==> src/rtl/pc_pkg.sv <==
// pc_pkg: shared definitions for the fetch-stage program counter.
//   pc_state_t  - fetch FSM state encoding
//   HALT_OPCODE - opcode that stops fetch (shared with the decoder)
package pc_pkg;

    typedef enum logic [1:0] {
        ST_RUN    = 2'd0,
        ST_BUBBLE = 2'd1,
        ST_HALTED = 2'd2,
        ST_FAULT  = 2'd3
    } pc_state_t;

    localparam logic [6:0] HALT_OPCODE = 7'h7F;

endpackage

==> src/rtl/pc_fetch_unit_sat_counter.sv <==
// sat_counter: enable-driven counter that sticks at all-ones.
//   clk      in   clock
//   rst      in   synchronous active-low reset (clears count)
//   i_en     in   count one event this cycle
//   o_count  out  current count (registered)
module sat_counter #(
    parameter int unsigned CNT_WIDTH = 16
) (
    input  logic                 clk,
    input  logic                 rst,
    input  logic                 i_en,
    output logic [CNT_WIDTH-1:0] o_count
);

    logic [CNT_WIDTH-1:0] r_count;

    // Increment on enable unless already saturated.
    always_ff @(posedge clk) begin
        if (!rst) begin
            r_count <= '0;
        end else if (i_en && (r_count != '1)) begin
            r_count <= r_count + CNT_WIDTH'(1);
        end
    end

    assign o_count = r_count;

endmodule

==> src/rtl/pc_fetch_unit.sv <==
// pc_fetch_unit: fetch-stage program counter with redirect bubble, halt/resume,
// misaligned-redirect fault and a saturating count of sequential fetches.
//   clk, rst      clock; synchronous active-low reset
//   opcode        opcode at pc (only meaningful while fetch_valid)
//   stall         hold pc
//   redir_valid   redirect request, destination redir_target
//   resume        leave HALTED
//   pc            current fetch address (registered)
//   pc_plus       pc + 2**STEP_LOG2, wrapping (combinational)
//   fetch_valid   instruction at pc is valid (RUN)
//   halted/fault  HALTED / FAULT state flags
//   fetch_cnt     saturating count of sequentially accepted instructions
module pc_fetch_unit
    import pc_pkg::*;
#(
    parameter int unsigned       WIDTH     = 32,
    parameter int unsigned       STEP_LOG2 = 0,
    parameter logic [WIDTH-1:0]  RESET_VEC = '0,
    parameter logic [6:0]        HALT_OP   = HALT_OPCODE,
    parameter int unsigned       CNT_WIDTH = 16
) (
    input  logic                 clk,
    input  logic                 rst,
    input  logic [6:0]           opcode,
    input  logic                 stall,
    input  logic                 redir_valid,
    input  logic [WIDTH-1:0]     redir_target,
    input  logic                 resume,
    output logic [WIDTH-1:0]     pc,
    output logic [WIDTH-1:0]     pc_plus,
    output logic                 fetch_valid,
    output logic                 halted,
    output logic                 fault,
    output logic [CNT_WIDTH-1:0] fetch_cnt
);

    localparam logic [WIDTH-1:0] STEP       = WIDTH'(64'd1 << STEP_LOG2);
    localparam logic [WIDTH-1:0] ALIGN_MASK = WIDTH'((64'd1 << STEP_LOG2) - 64'd1);

    pc_state_t        r_state;
    logic [WIDTH-1:0] r_pc;
    logic             r_fetch_valid;
    logic             r_halted;
    logic             r_fault;

    logic [WIDTH-1:0] w_pc_plus;
    logic             w_misaligned;
    logic             w_cnt_en;

    assign w_pc_plus    = r_pc + STEP;
    // Mask is all-zero for word addressing, so no target can be misaligned.
    assign w_misaligned = |(redir_target & ALIGN_MASK);
    // Only the plain sequential-advance row of RUN counts as an accepted fetch.
    assign w_cnt_en     = (r_state == ST_RUN) && !redir_valid &&
                          (opcode != HALT_OP) && !stall;

    // Fetch FSM; flag outputs are registered alongside each transition.
    always_ff @(posedge clk) begin
        if (!rst) begin
            r_state       <= ST_RUN;
            r_pc          <= RESET_VEC;
            r_fetch_valid <= 1'b1;
            r_halted      <= 1'b0;
            r_fault       <= 1'b0;
        end else begin
            case (r_state)
                ST_RUN, ST_BUBBLE: begin
                    if (redir_valid && w_misaligned) begin
                        r_state       <= ST_FAULT;
                        r_fetch_valid <= 1'b0;
                        r_fault       <= 1'b1;
                    end else if (redir_valid) begin
                        // Redirect wins over halt: a halt opcode here is wrong-path.
                        r_pc          <= redir_target;
                        r_state       <= ST_BUBBLE;
                        r_fetch_valid <= 1'b0;
                    end else if (r_state == ST_BUBBLE) begin
                        r_state       <= ST_RUN;
                        r_fetch_valid <= 1'b1;
                    end else if (opcode == HALT_OP) begin
                        r_state       <= ST_HALTED;
                        r_fetch_valid <= 1'b0;
                        r_halted      <= 1'b1;
                    end else if (!stall) begin
                        r_pc <= w_pc_plus;
                    end
                end
                ST_HALTED: begin
                    // Resume steps past the halt instruction.
                    if (resume) begin
                        r_pc          <= w_pc_plus;
                        r_state       <= ST_RUN;
                        r_fetch_valid <= 1'b1;
                        r_halted      <= 1'b0;
                    end
                end
                default: begin
                    // FAULT is sticky until reset.
                end
            endcase
        end
    end

    sat_counter #(
        .CNT_WIDTH (CNT_WIDTH)
    ) u_fetch_cnt (
        .clk     (clk),
        .rst     (rst),
        .i_en    (w_cnt_en),
        .o_count (fetch_cnt)
    );

    assign pc          = r_pc;
    assign pc_plus     = w_pc_plus;
    assign fetch_valid = r_fetch_valid;
    assign halted      = r_halted;
    assign fault       = r_fault;

endmodule
==> config.mk <==
export PLATFORM = asap7
export DESIGN_NAME = pc_fetch_unit
export DESIGN_NICKNAME = d
export VERILOG_FILES = /design/src/rtl/pc_pkg.sv /design/src/rtl/pc_fetch_unit_sat_counter.sv /design/src/rtl/pc_fetch_unit.sv
export SDC_FILE = /design/constraint.sdc
export NUM_CORES = 1
export LEC_CHECK = 0
export ABC_CLOCK_PERIOD_IN_PS = 250
export BUFFER_PORTS_ARGS = -buffer_cell BUFx2_ASAP7_75t_R
export CAP_MARGIN = 20
export CORE_ASPECT_RATIO = 0.75
export CORE_MARGIN = 1.5
export CORE_UTILIZATION = 40
export CORNER = BC
export CTS_CLUSTER_SIZE = 24
export DETAILED_ROUTE_END_ITERATION = 8
export GPL_TIMING_DRIVEN = 0
export PLACE_DENSITY = 0.66
export SYNTH_ARGS = -nofsm -noshare
export SYNTH_HDL_FRONTEND = slang
export SYNTH_SLANG_ARGS = --single-unit
==> constraint.sdc <==
# times in ps, capacitances in fF
create_clock -name clk -period 250 [get_ports clk]
set_input_delay 25 -clock clk [delete_from_list [all_inputs] [get_ports clk]]
set_output_delay 25 -clock clk [all_outputs]
set_load 10 [all_outputs]
* Yosys cells after proc, flatten, opt, wreduce, memory -nomap -nowiden
Cells that the tools add are included.
** Operators by class
- $lt $le $gt $ge :: 0
- Multiply operators :: 0
- Reductions and logical operators :: 12
- Div/mod/pow operators :: 0
- Muxes and demuxes :: 21
- Bitwise logic cells :: 0
- Add/sub/neg operators :: 2
- Shift operators :: 0
- Equality and inequality tests :: 13
** Operator list (number)
- 2-to-1 mux 32 bit :: 5
- case mux 32 bit (2 select lines) :: 1
- adder 32 x 1 -> 32 bit, second input constant :: 1
- adder 16 x 1 -> 16 bit, second input constant :: 1
- != test 16 bit, second input constant :: 1
- AND reduction 5 bit :: 2
- != test 3 bit, second input constant :: 3
- 2-to-1 mux 1 bit :: 8
- 2-to-1 mux 2 bit :: 4
- != test 2 bit, second input constant :: 4
- == test 7 bit, second input constant :: 1
- != test 7 bit, second input constant :: 1
- logical AND 1 bit :: 4
- != test 4 bit, second input constant :: 1
- case mux 1 bit (2 select lines) :: 2
- case mux 2 bit (2 select lines) :: 1
- AND reduction 3 bit :: 1
- == test 2 x 1 -> 1 bit, second input constant :: 1
- == test 2 bit, second input constant :: 1
- zero test 1 bit :: 2
- zero test 2 bit :: 1
- nonzero test 2 bit :: 1
- OR reduction 2 bit :: 1
** Storage, ports and cells
- Flip-flop bits (word level) :: 52
- Memory bits (read-only) :: 0
- Word-level logic and storage cells :: 53
- Bits in writable memories :: 0
- Latch bits :: 0
- Input port bits :: 44
- Memories :: 0
- Output and inout port bits :: 83

* Depth between registers and ports, before layout
Gate-level depths: netlist (run 1).
- Word-level depth :: 6
- Mapped depth :: 9
- Mapped depth without buffers :: 6

* By module
From an unflattened synthesis (run 1), not the netlist that was laid out.
** Unflattened totals
- Cell total of the unflattened synthesis :: 429
- Area total of the unflattened synthesis :: 50.651 sq um
** By module, submodules not included
- pc_fetch_unit :: times used 1, sequential area each 10.498 sq um, cells each 322, area each 37.616 sq um
- sat_counter :: times used 1, sequential area each 4.666 sq um, cells each 107, area each 13.035 sq um

* Worst setup path after synthesis (run 1)
OpenSTA, ideal clock, no wires.
- Kind :: register -> register
- From :: register r_pc[0], in the netlist pc[0]
- To :: register r_pc[14], in the netlist pc[14]
- Setup time :: 15.3 ps
- Setup slack :: -46.6 ps
- Cell stages (with the launch flop) :: 10
- Required time :: 234.7 ps
- Data arrival time :: 281.2 ps
- Period minus slack after synthesis :: 296.6 ps
- Path buffers :: 3
- Path through :: DFFHQNx1 -> BUFx6f -> OR4x1 -> BUFx6f -> OR3x1 -> BUFx6f -> OR5x1 -> AOI21x1 -> AO21x1 -> OA211x2
** On the way
- Word-level cells in the longest chain between the ends :: 6
- Elaborated cells on any way between the ends :: 7
- Those cells by class :: 1 x add/sub; 6 x mux
** Ends and longest elaborated chain
- from (decl) :: RTL line pc_fetch_unit.sv:41 : logic [WIDTH-1:0] r_pc;
- from (signal assigned) :: RTL line pc_fetch_unit.sv:74 : r_pc <= redir_target;
- from (signal assigned) :: RTL line pc_fetch_unit.sv:85 : r_pc <= w_pc_plus;
- from (signal assigned) :: RTL line pc_fetch_unit.sv:91 : r_pc <= w_pc_plus;
- adder 32 x 1 -> 32 bit (*) :: RTL line pc_fetch_unit.sv:50 : assign w_pc_plus = r_pc + STEP;
- via pc_plus[14] :: RTL line pc_fetch_unit.sv:30 : output logic [WIDTH-1:0] pc_plus,
- 2-to-1 mux 32 bit :: RTL line pc_fetch_unit.sv:84 : end else if (!stall) begin
- 2-to-1 mux 32 bit :: RTL line pc_fetch_unit.sv:80 : end else if (opcode == HALT_OP) begin
- 2-to-1 mux 32 bit :: RTL line pc_fetch_unit.sv:77 : end else if (r_state == ST_BUBBLE) begin
- 2-to-1 mux 32 bit :: RTL line pc_fetch_unit.sv:72 : end else if (redir_valid) begin
- case mux 32 bit (2 select lines) (*) :: RTL line pc_fetch_unit.sv:66 : case (r_state)
Mark *: on every way through the listed nets, which the timed path passes. The rest lies on a longest branch. The select of a mux whose other input is x is not followed.
A chain may end at the register's enable or synchronous reset.

* Final worst setup path (run 1)
- From :: register r_pc[2], in the netlist pc[2]
- To :: output pc_plus[31]
** On the way
- Word-level cells in the longest chain between the ends :: 1
** Ends and longest elaborated chain (RTL line)
- adder 32 x 1 -> 32 bit :: pc_fetch_unit.sv:50
- to (decl) :: pc_fetch_unit.sv:30
Every way passes these cells.

==> results.txt, run 1 <==
Slowest-stage cell, CP: DFFHQNx2
FMAX: 3330 MHz
max incr delay on CP: 51 ps
total core area: 121 um2
fin. max-slew vios: 0
total number of vias: 4719
Pwr Total: 868 uW
worst skew pair latency: 45 ps
routability cong.: 0.563
Placed Cells: 618
fin crit period: 301 ps
failing checks: negative setup slack
Worst R2R Setup Slack: -6 ps
nets: 638
setup violators final: 26
Num CTS Buffers: 5
Mapped Area: 50.0 um2
flops & latches, synth: 52
Initial Util: 0.412
hpwl dp: 1.14 mm
antenna cells: 0
max cap viols: 0
Global Route Usage Sum: 0.0871
Die H: 12.7 um
Setup crit end kind: output pin
Worst EP arrival: 276 ps
Final period util: 1.20
die width: 15.9 um
Mapped Nets: 468
Mean Syn Cell Area: 0.118 um2
area grow syn2layout: 38.4%
Slew HR: 0.826
H-tree depth: 2
Clock Skews: 3.19 ps
Multi-input gate area: 30.7 um2
YS warnings: 1
io pins: 127
most frequent cells in the layout: BUFx2 (117), INVx1 (59), DFFHQNx1 (48), AO21x1 (46)
largest net degree at the start of global routing: 15
sequential fraction of the synthesis area: 0.303
min-delay worst type: in -> reg
status: finished, violations left
Syn Inst Count: 424
fillers: 654
RSZ-0062 raised after global routing: true
# DRC: 0
Final ANT Viol Nets: 0
clk sink count: 52
Cell Rows: 35
drt pass-1 iters: 3
die area: 202 um2
Least-Margin Pin Slew: 55.6 ps
DR iter-0 viols: 87
IO buf count: 124
CTS root buf: BUFx4
Setup WS post-layout: -50.6 ps
Worst-path clk slew: 22 ps
WS Path Type: reg -> out
maximum fanout along the worst path: 5
GRT overflow: 0
vias per cell: 7.11
TritonCTS clock tree: built
Hold Buf Count CTS: 0
FFs w/ async S/R, synth: 0
critical-path cell list: OR4x1 > OR3x1 > BUFx6f > OR3x2 > OR3x1 > XNOR2x2 > BUFx6f
vias in the first global route: 4146
most common cell after layout, fill and taps aside: BUFx2
clk buf depth: 2
Cell Pwr Density: 12500 nW/um2
design area: 69.2 um2
post-place instance area: 61.5 um2
first-pass GRT wire length: 2.22 mm
Reg area: 15.2 um2
Post-Route WL: 1.52 mm
fin cells: 664
Avg WL per Cell: 2.28 um
final hold violation count: 0
leakage: 50.8 nW
Critical Path RT: 225 ps
Yosys cell types: 35
share of layout cells above drive strength 1: 0.547
Worst Setup Start Kind: flop
ys flop type: DFFHQNx1
Max IR drop VDD: 4020 uV
## worst max-delay path, delay by kind of cell (launching register included)
kind / cells / cell delay (ps)
flops: 1 / 51
xor+xnor: 1 / 23
buf+inv: 2 / 31
simple gates: 4 / 120
## kinds of logic after synthesis
kind of cell / Yosys count / share of synthesized area
buffers and inverters: 87 / 0.0997
flip-flops: 52 / 0.303
XOR/XNOR: 26 / 0.0836
AO/OA/AOI/OAI: 120 / 0.253
other: 1 / 0.000874
AND/OR/NAND/NOR: 138 / 0.259
## what timing repair did
action	CTS	global route
setup buffers	13	29
setup endpoints to repair	27	34
gates resized for setup	91	25
pin swaps	15	19
## layer usage
layer / vias to the layer above / global-route usage / routed length, um
M1: 1794 / - / -
M2: 2483 / 0.206 / 604
M3: 364 / 0.156 / 646
M4: 78 / 0.0419 / 203
M5: 0 / 0.0245 / 62
M6: 0 / 0 / 0
M7: - / 0 / 0
## cell usage after synthesis, types with 7 or more instances
library cell,instances,area [um2]
AND2x2,37,3.24
AND3x1,22,1.92
AO21x1,46,4.02
AOI21x1,7,0.816
BUFx2,21,1.53
DFFHQNx1,52,15.2
INVx1,59,2.58
NAND2x1,11,0.962
NOR2x1,11,0.962
OA211x2,19,2.22
OA21x2,21,2.14
OAI21x1,11,1.28
OR3x1,19,1.66
OR4x1,12,1.22
OR5x1,8,0.933
XNOR2x2,24,3.85
## final cells by class
cell class              instances  area share
well taps                      70      0.0295
plain buffers                  26      0.0320
inverters                      59      0.0373
clock buffers                   7      0.0107
flip-flops and latches         52       0.220
tie cells                       1    0.000632
repair buffers                165       0.226
multi-input cells             284       0.443
## registers in the layout (all words and copies together) (netlist names)
name,cells
pc,32
r_state,2
fetch_valid,1
halted,1
u_fetch_cnt.o_count,16
## power breakdown
group	internal, mW	switching, mW	total, mW	leakage (nW)
logic	0.143	0.202	0.346	41.6
clock network	0.0678	0.103	0.171	0.554
registers	0.333	0.0194	0.352	8.60
total	0.544	0.325	0.868	50.8
## worst paths after layout
check,from,end,depth (start not counted)
worst min-delay path,redir_target[29],pc[29]$_SDFFE_PN0P_,4
worst min register to register,u_fetch_cnt.o_count[11]$_SDFFE_PN0P_,u_fetch_cnt.o_count[11]$_SDFFE_PN0P_,2
worst max-delay path,pc[2]$_SDFFE_PN0P_,pc_plus[31],7
worst max register to register,pc[2]$_SDFFE_PN0P_,pc[24]$_SDFFE_PN0P_,9
## metrics by stage
step | worst slack, ps | util | setup TNS (ps) | hold slack (ps)
after floorplan | -34.8 | - | -342 | 38.8
after global placement | -33.4 | 0.506 | -94.8 | 48.4
after detailed placement | -34.3 | 0.506 | -110 | 48.3
after CTS | -55.3 | 0.545 | -975 | 2.35
after global routing | -55.1 | 0.570 | -1012 | 1.03
final | -50.6 | 0.570 | -879 | 2.82
Power figures use the tool's default switching activity.
==> run 2: changes to the inputs <==
--- a/config.mk
+++ b/config.mk
@@ -12,6 +12,7 @@
 export CORE_MARGIN = 1.5
 export CORE_UTILIZATION = 40
 export CORNER = BC
+export CTS_BUF_LIST = BUFx16f_ASAP7_75t_R
 export CTS_CLUSTER_SIZE = 24
 export DETAILED_ROUTE_END_ITERATION = 8
 export GPL_TIMING_DRIVEN = 0
==> results.txt, run 2 (same netlist as run 1, synthesis figures left out) <==
largest net degree at the start of global routing: 15
first-pass GRT wire length: 2.21 mm
setup violators final: 26
share of layout cells above drive strength 1: 0.547
total core area: 121 um2
Num CTS Buffers: 5
Reg2Reg Depth: 9
Slowest-stage cell, CP: DFFHQNx2
CTS root buf: BUFx16f
most frequent cells in the layout: BUFx2 (119), INVx1 (59), AO21x1 (46), DFFHQNx1 (46), BUFx3 (33)
Worst Path Buf+Inv: 2
Initial Util: 0.412
M3 routed WL: 649 um
RR Startpoint: pc[2]$_SDFFE_PN0P_
final hold violation count: 0
Setup WS post-layout: -35.3 ps
wl on M2: 607 um
Reg area: 15.3 um2
failing checks: negative setup slack
Cell Pwr Density: 14500 nW/um2
Final ANT Viol Nets: 0
drt pass-1 iters: 3
Setup crit end kind: output pin
H-tree depth: 2
RSZ-0062 raised after global routing: true
Reg power frac: 0.353
Slew HR: 0.818
nets: 634
Die H: 12.7 um
max cap viols: 0
Global Route Usage Sum: 0.0871
combinational share of power: 0.341
die area: 202 um2
FMAX: 3510 MHz
TritonCTS clock tree: built
Cell Rows: 35
Least-Margin Pin Slew: 58.2 ps
switch share: 0.343
max reg flops: 32
Clk pwr share: 0.306
clk buf depth: 2
WS Path Type: reg -> out
hpwl dp: 1.14 mm
area grow syn2layout: 39.1%
fin crit period: 285 ps
vias in the first global route: 4151
critical-path cell list: OR4x1 > OR3x1 > BUFx6f > OR3x2 > OR3x1 > XNOR2x2 > BUFx6f
post-place instance area: 61.5 um2
Worst R2R Setup Slack: -11 ps
Final period util: 1.14
maximum fanout along the worst path: 5
DR iter-0 viols: 99
Critical Path RT: 225 ps
vias per cell: 7.06
die width: 15.9 um
leakage: 50.8 nW
worst skew pair latency: 34 ps
Avg WL per Cell: 2.28 um
Pwr Total: 1.01 mW
antenna cells: 0
Multi-input gate area: 30.7 um2
io pins: 127
Worst EP arrival: 260 ps
Worst Setup Start Kind: flop
Hold WS: 16.8 ps
M4 wire length: 191 um
top cell family by delay on the critical path: simple AND/OR/NAND/NOR gates
Net Sw Power: 346 uW
HP Start: redir_target[29]
IO buf count: 124
clk sink count: 52
design area: 69.6 um2
internal power: 664 uW
# DRC: 0
fillers: 644
most common cell after layout, fill and taps aside: BUFx2
max incr delay on CP: 49 ps
top layer in use: M5
Hold Path End: pc[29]$_SDFFE_PN0P_
min-delay worst type: in -> reg
fin. max-slew vios: 0
total number of vias: 4657
Worst-path clk slew: 12 ps
status: finished, violations left
GRT overflow: 0
Max IR drop VDD: 4460 uV
routability cong.: 0.563
Clock Skews: 3.40 ps
r2r endpoint: pc[24]$_SDFFE_PN0P_
Post-Route WL: 1.51 mm
Hold Path Cell Cnt: 4
run 2: how the worst max path moves through the flow:
stage | start | to | slack, ps | cells after the start
2_1_floorplan | pc[0]$_SDFFE_PN0P_ | pc[14]$_SDFFE_PN0P_ | -35 | 9
6_report | pc[2]$_SDFFE_PN0P_ | pc_plus[31] | -35 | 7
4_1_cts | pc[0]$_SDFFE_PN0P_ | pc_plus[31] | -42 | 9
3_3_place_gp | pc[0]$_SDFFE_PN0P_ | pc_plus[31] | -33 | 9
3_5_place_dp | pc[0]$_SDFFE_PN0P_ | pc_plus[31] | -34 | 9
5_1_grt | pc[2]$_SDFFE_PN0P_ | pc_plus[31] | -38 | 7
run 2: power groups by stage:
stage	combinational [mW]	sequential, mW	clock (mW)
global placement	0.308	0.365	0
finish	0.345	0.356	0.309
global route	0.355	0.357	0.320
detailed placement	0.309	0.365	0
CTS	0.333	0.357	0.309
floorplan	0.239	0.364	0
run 2: timing repair:
action	CTS	global route
resized for setup	76	32
endpoints found under the setup margin	25	28
setup buffers	12	26
hold buffers	0	0
pin swaps	15	25
endpoints found under the hold margin	0	0
run 2: area by class of cell:
cell class | instances | area share
repair buffers | 161 | 0.216
plain buffers | 26 | 0.0319
clock buffers | 5 | 0.0231
tie cells | 1 | 0.000629
clock inverters | 2 | 0.00168
multi-input cells | 284 | 0.441
well taps | 70 | 0.0293
flip-flops and latches | 52 | 0.219
inverters | 59 | 0.0371
run 2: worst register-to-register path: stages (launching register included):
cell      delay, ps
DFFHQNx2         49
OR4x1            36
BUFx3            19
OR3x1            22
BUFx6f           16
OR4x2            38
BUFx3            17
AND2x2           14
AO221x1          19
OA211x2          25
run 2: metal layers:
| metal | up-vias | GRT usage |
|---|---|---|
| M2 | 2451 | 0.206 |
| M1 | 1786 | - |
| M6 | 0 | 0 |
| M5 | 0 | 0.0253 |
| M3 | 347 | 0.156 |
| M7 | - | 0 |
| M4 | 73 | 0.0417 |
run 2: per-stage QoR:
step | instances | setup TNS, ps | worst slack (ps) | utilization
after global routing | 660 | -604 | -38.3 | 0.573
after detailed placement | 618 | -110 | -34.3 | 0.506
after global placement | 618 | -94.8 | -33.4 | 0.506
after floorplan | 424 | -342 | -34.8 | -
final | 660 | -511 | -35.3 | 0.573
after CTS | 637 | -512 | -41.8 | 0.547
==> run 3: changes to the inputs <==
--- a/config.mk
+++ b/config.mk
@@ -17,6 +17,7 @@
 export DETAILED_ROUTE_END_ITERATION = 8
 export GPL_TIMING_DRIVEN = 0
 export PLACE_DENSITY = 0.66
+export SKIP_CTS_REPAIR_TIMING = 1
 export SYNTH_ARGS = -nofsm -noshare
 export SYNTH_HDL_FRONTEND = slang
 export SYNTH_SLANG_ARGS = --single-unit
==> results.txt, run 3 (same netlist as run 1, synthesis figures left out) <==
status: finished, violations left
failing checks: negative setup slack
design area: 67.7 um2
Cell Pwr Density: 14800 nW/um2
clk buf depth: 2
Global Route Usage Sum: 0.0851
Num CTS Buffers: 5
Setup TNS Final: -743 ps
M3 routed WL: 646 um
Worst EP arrival: 284 ps
max cap viols: 0
worst skew pair latency: 35 ps
M4 wire length: 200 um
DR iter-0 viols: 72
Avg WL per Cell: 2.30 um
IO buf count: 124
first-pass GRT wire length: 2.16 mm
Cell Rows: 35
io pins: 127
min-delay worst type: in -> reg
die area: 202 um2
Initial Util: 0.412
Max IR drop VDD: 4400 uV
fin crit period: 309 ps
TritonCTS clock tree: built
leakage: 47.9 nW
Worst-path clk slew: 13 ps
post-place instance area: 61.5 um2
wl on M2: 585 um
antenna cells: 0
Setup crit end kind: output pin
maximum fanout along the worst path: 8
fillers: 658
area grow syn2layout: 35.3%
CTS root buf: BUFx16f
vias in the first global route: 4041
Final ANT Viol Nets: 0
Post-Route WL: 1.49 mm
Worst Setup Start Kind: flop
nets: 622
setup violators final: 27
Placed Cells: 618
most common cell after layout, fill and taps aside: BUFx2
vias per cell: 7.06
largest net degree at the start of global routing: 15
Reg area: 15.2 um2
total number of vias: 4574
# DRC: 0
fin. max-slew vios: 0
Die H: 12.7 um
Final period util: 1.24
RSZ-0062 raised after global routing: true
drt pass-1 iters: 4
Slew HR: 0.823
share of layout cells above drive strength 1: 0.521
WS Path Type: reg -> out
H-tree depth: 2
routability cong.: 0.563
Least-Margin Pin Slew: 56.6 ps
hpwl dp: 1.14 mm
Setup WS post-layout: -58.8 ps
FMAX: 3240 MHz
fin cells: 648
most frequent cells in the layout: BUFx2 (121), INVx1 (59), DFFHQNx1 (51), AO21x1 (46), AND2x2 (32)
final hold violation count: 0
final core occ: 0.557
Clock Skews: 3.74 ps
die width: 15.9 um
Multi-input gate area: 30.5 um2
max reg flops: 32
GRT overflow: 0
Critical Path RT: 225 ps
total core area: 121 um2
Worst R2R Setup Slack: -15 ps
clk sink count: 52
[run 3: cell types whose count changed in the layout (fill, tap and decap cells not counted), moves of 2 or more]
cell | before | now
BUFx3 | 33 | 22
BUFx6f | 30 | 25
DFFHQNx1 | 46 | 51
DFFHQNx2 | 6 | 1
BUFx4f | 0 | 4
NOR2x1 | 6 | 9
NOR2x2 | 5 | 2
BUFx12f | 5 | 3
BUFx2 | 119 | 121
[run 3: worst paths after layout]
path / end / depth (start not counted) / from
worst min register to register: u_fetch_cnt.o_count[11]$_SDFFE_PN0P_ / 2 / u_fetch_cnt.o_count[11]$_SDFFE_PN0P_
worst min-delay path: pc[29]$_SDFFE_PN0P_ / 4 / redir_target[29]
worst max register to register: pc[24]$_SDFFE_PN0P_ / 10 / pc[0]$_SDFFE_PN0P_
worst max-delay path: pc_plus[31] / 9 / pc[0]$_SDFFE_PN0P_
[run 3: cell type report]
class,count,area share
buffer,28,0.0364
inverter,59,0.0381
tap,70,0.0302
multi-input combinational,284,0.450
tie,1,0.000646
sequential,52,0.224
timing repair buffer,147,0.195
clock buffer,5,0.0237
clock inverter,2,0.00172
[run 3: power breakdown]
part | internal [mW] | switching (mW)
clock | 0.185 | 0.124
sequential | 0.336 | 0.0204
combinational | 0.135 | 0.199
[run 3: layer usage]
metal  vias up  part of all wire  global-route usage
M1        1762                 -                   -
M4          82              0.13              0.0407
M2        2399              0.39               0.203
M6           0                 0                   0
M3         331              0.43               0.151
M7           -                 0                   0
M5           0             0.040              0.0243
[run 3: through the flow]
step                      power [mW]  hold WS, ps  setup slack (ps)
after global placement         0.673         48.4             -33.4
after detailed placement       0.674         48.3             -34.3
after CTS                      0.976         16.7             -72.3
final                           1.00         16.6             -58.8
after global routing            1.02         16.8             -61.9
after floorplan                0.603         38.8             -34.8
[run 3: worst max-delay path, stage by stage, from the launching register on]
cell and delay [ps]:
DFFHQNx2 44, BUFx6f 17, OR4x1 26, BUFx6f 17
OR3x1 26, BUFx6f 17, OR3x2 31, OR3x1 26
XNOR2x2 23, BUFx6f 16
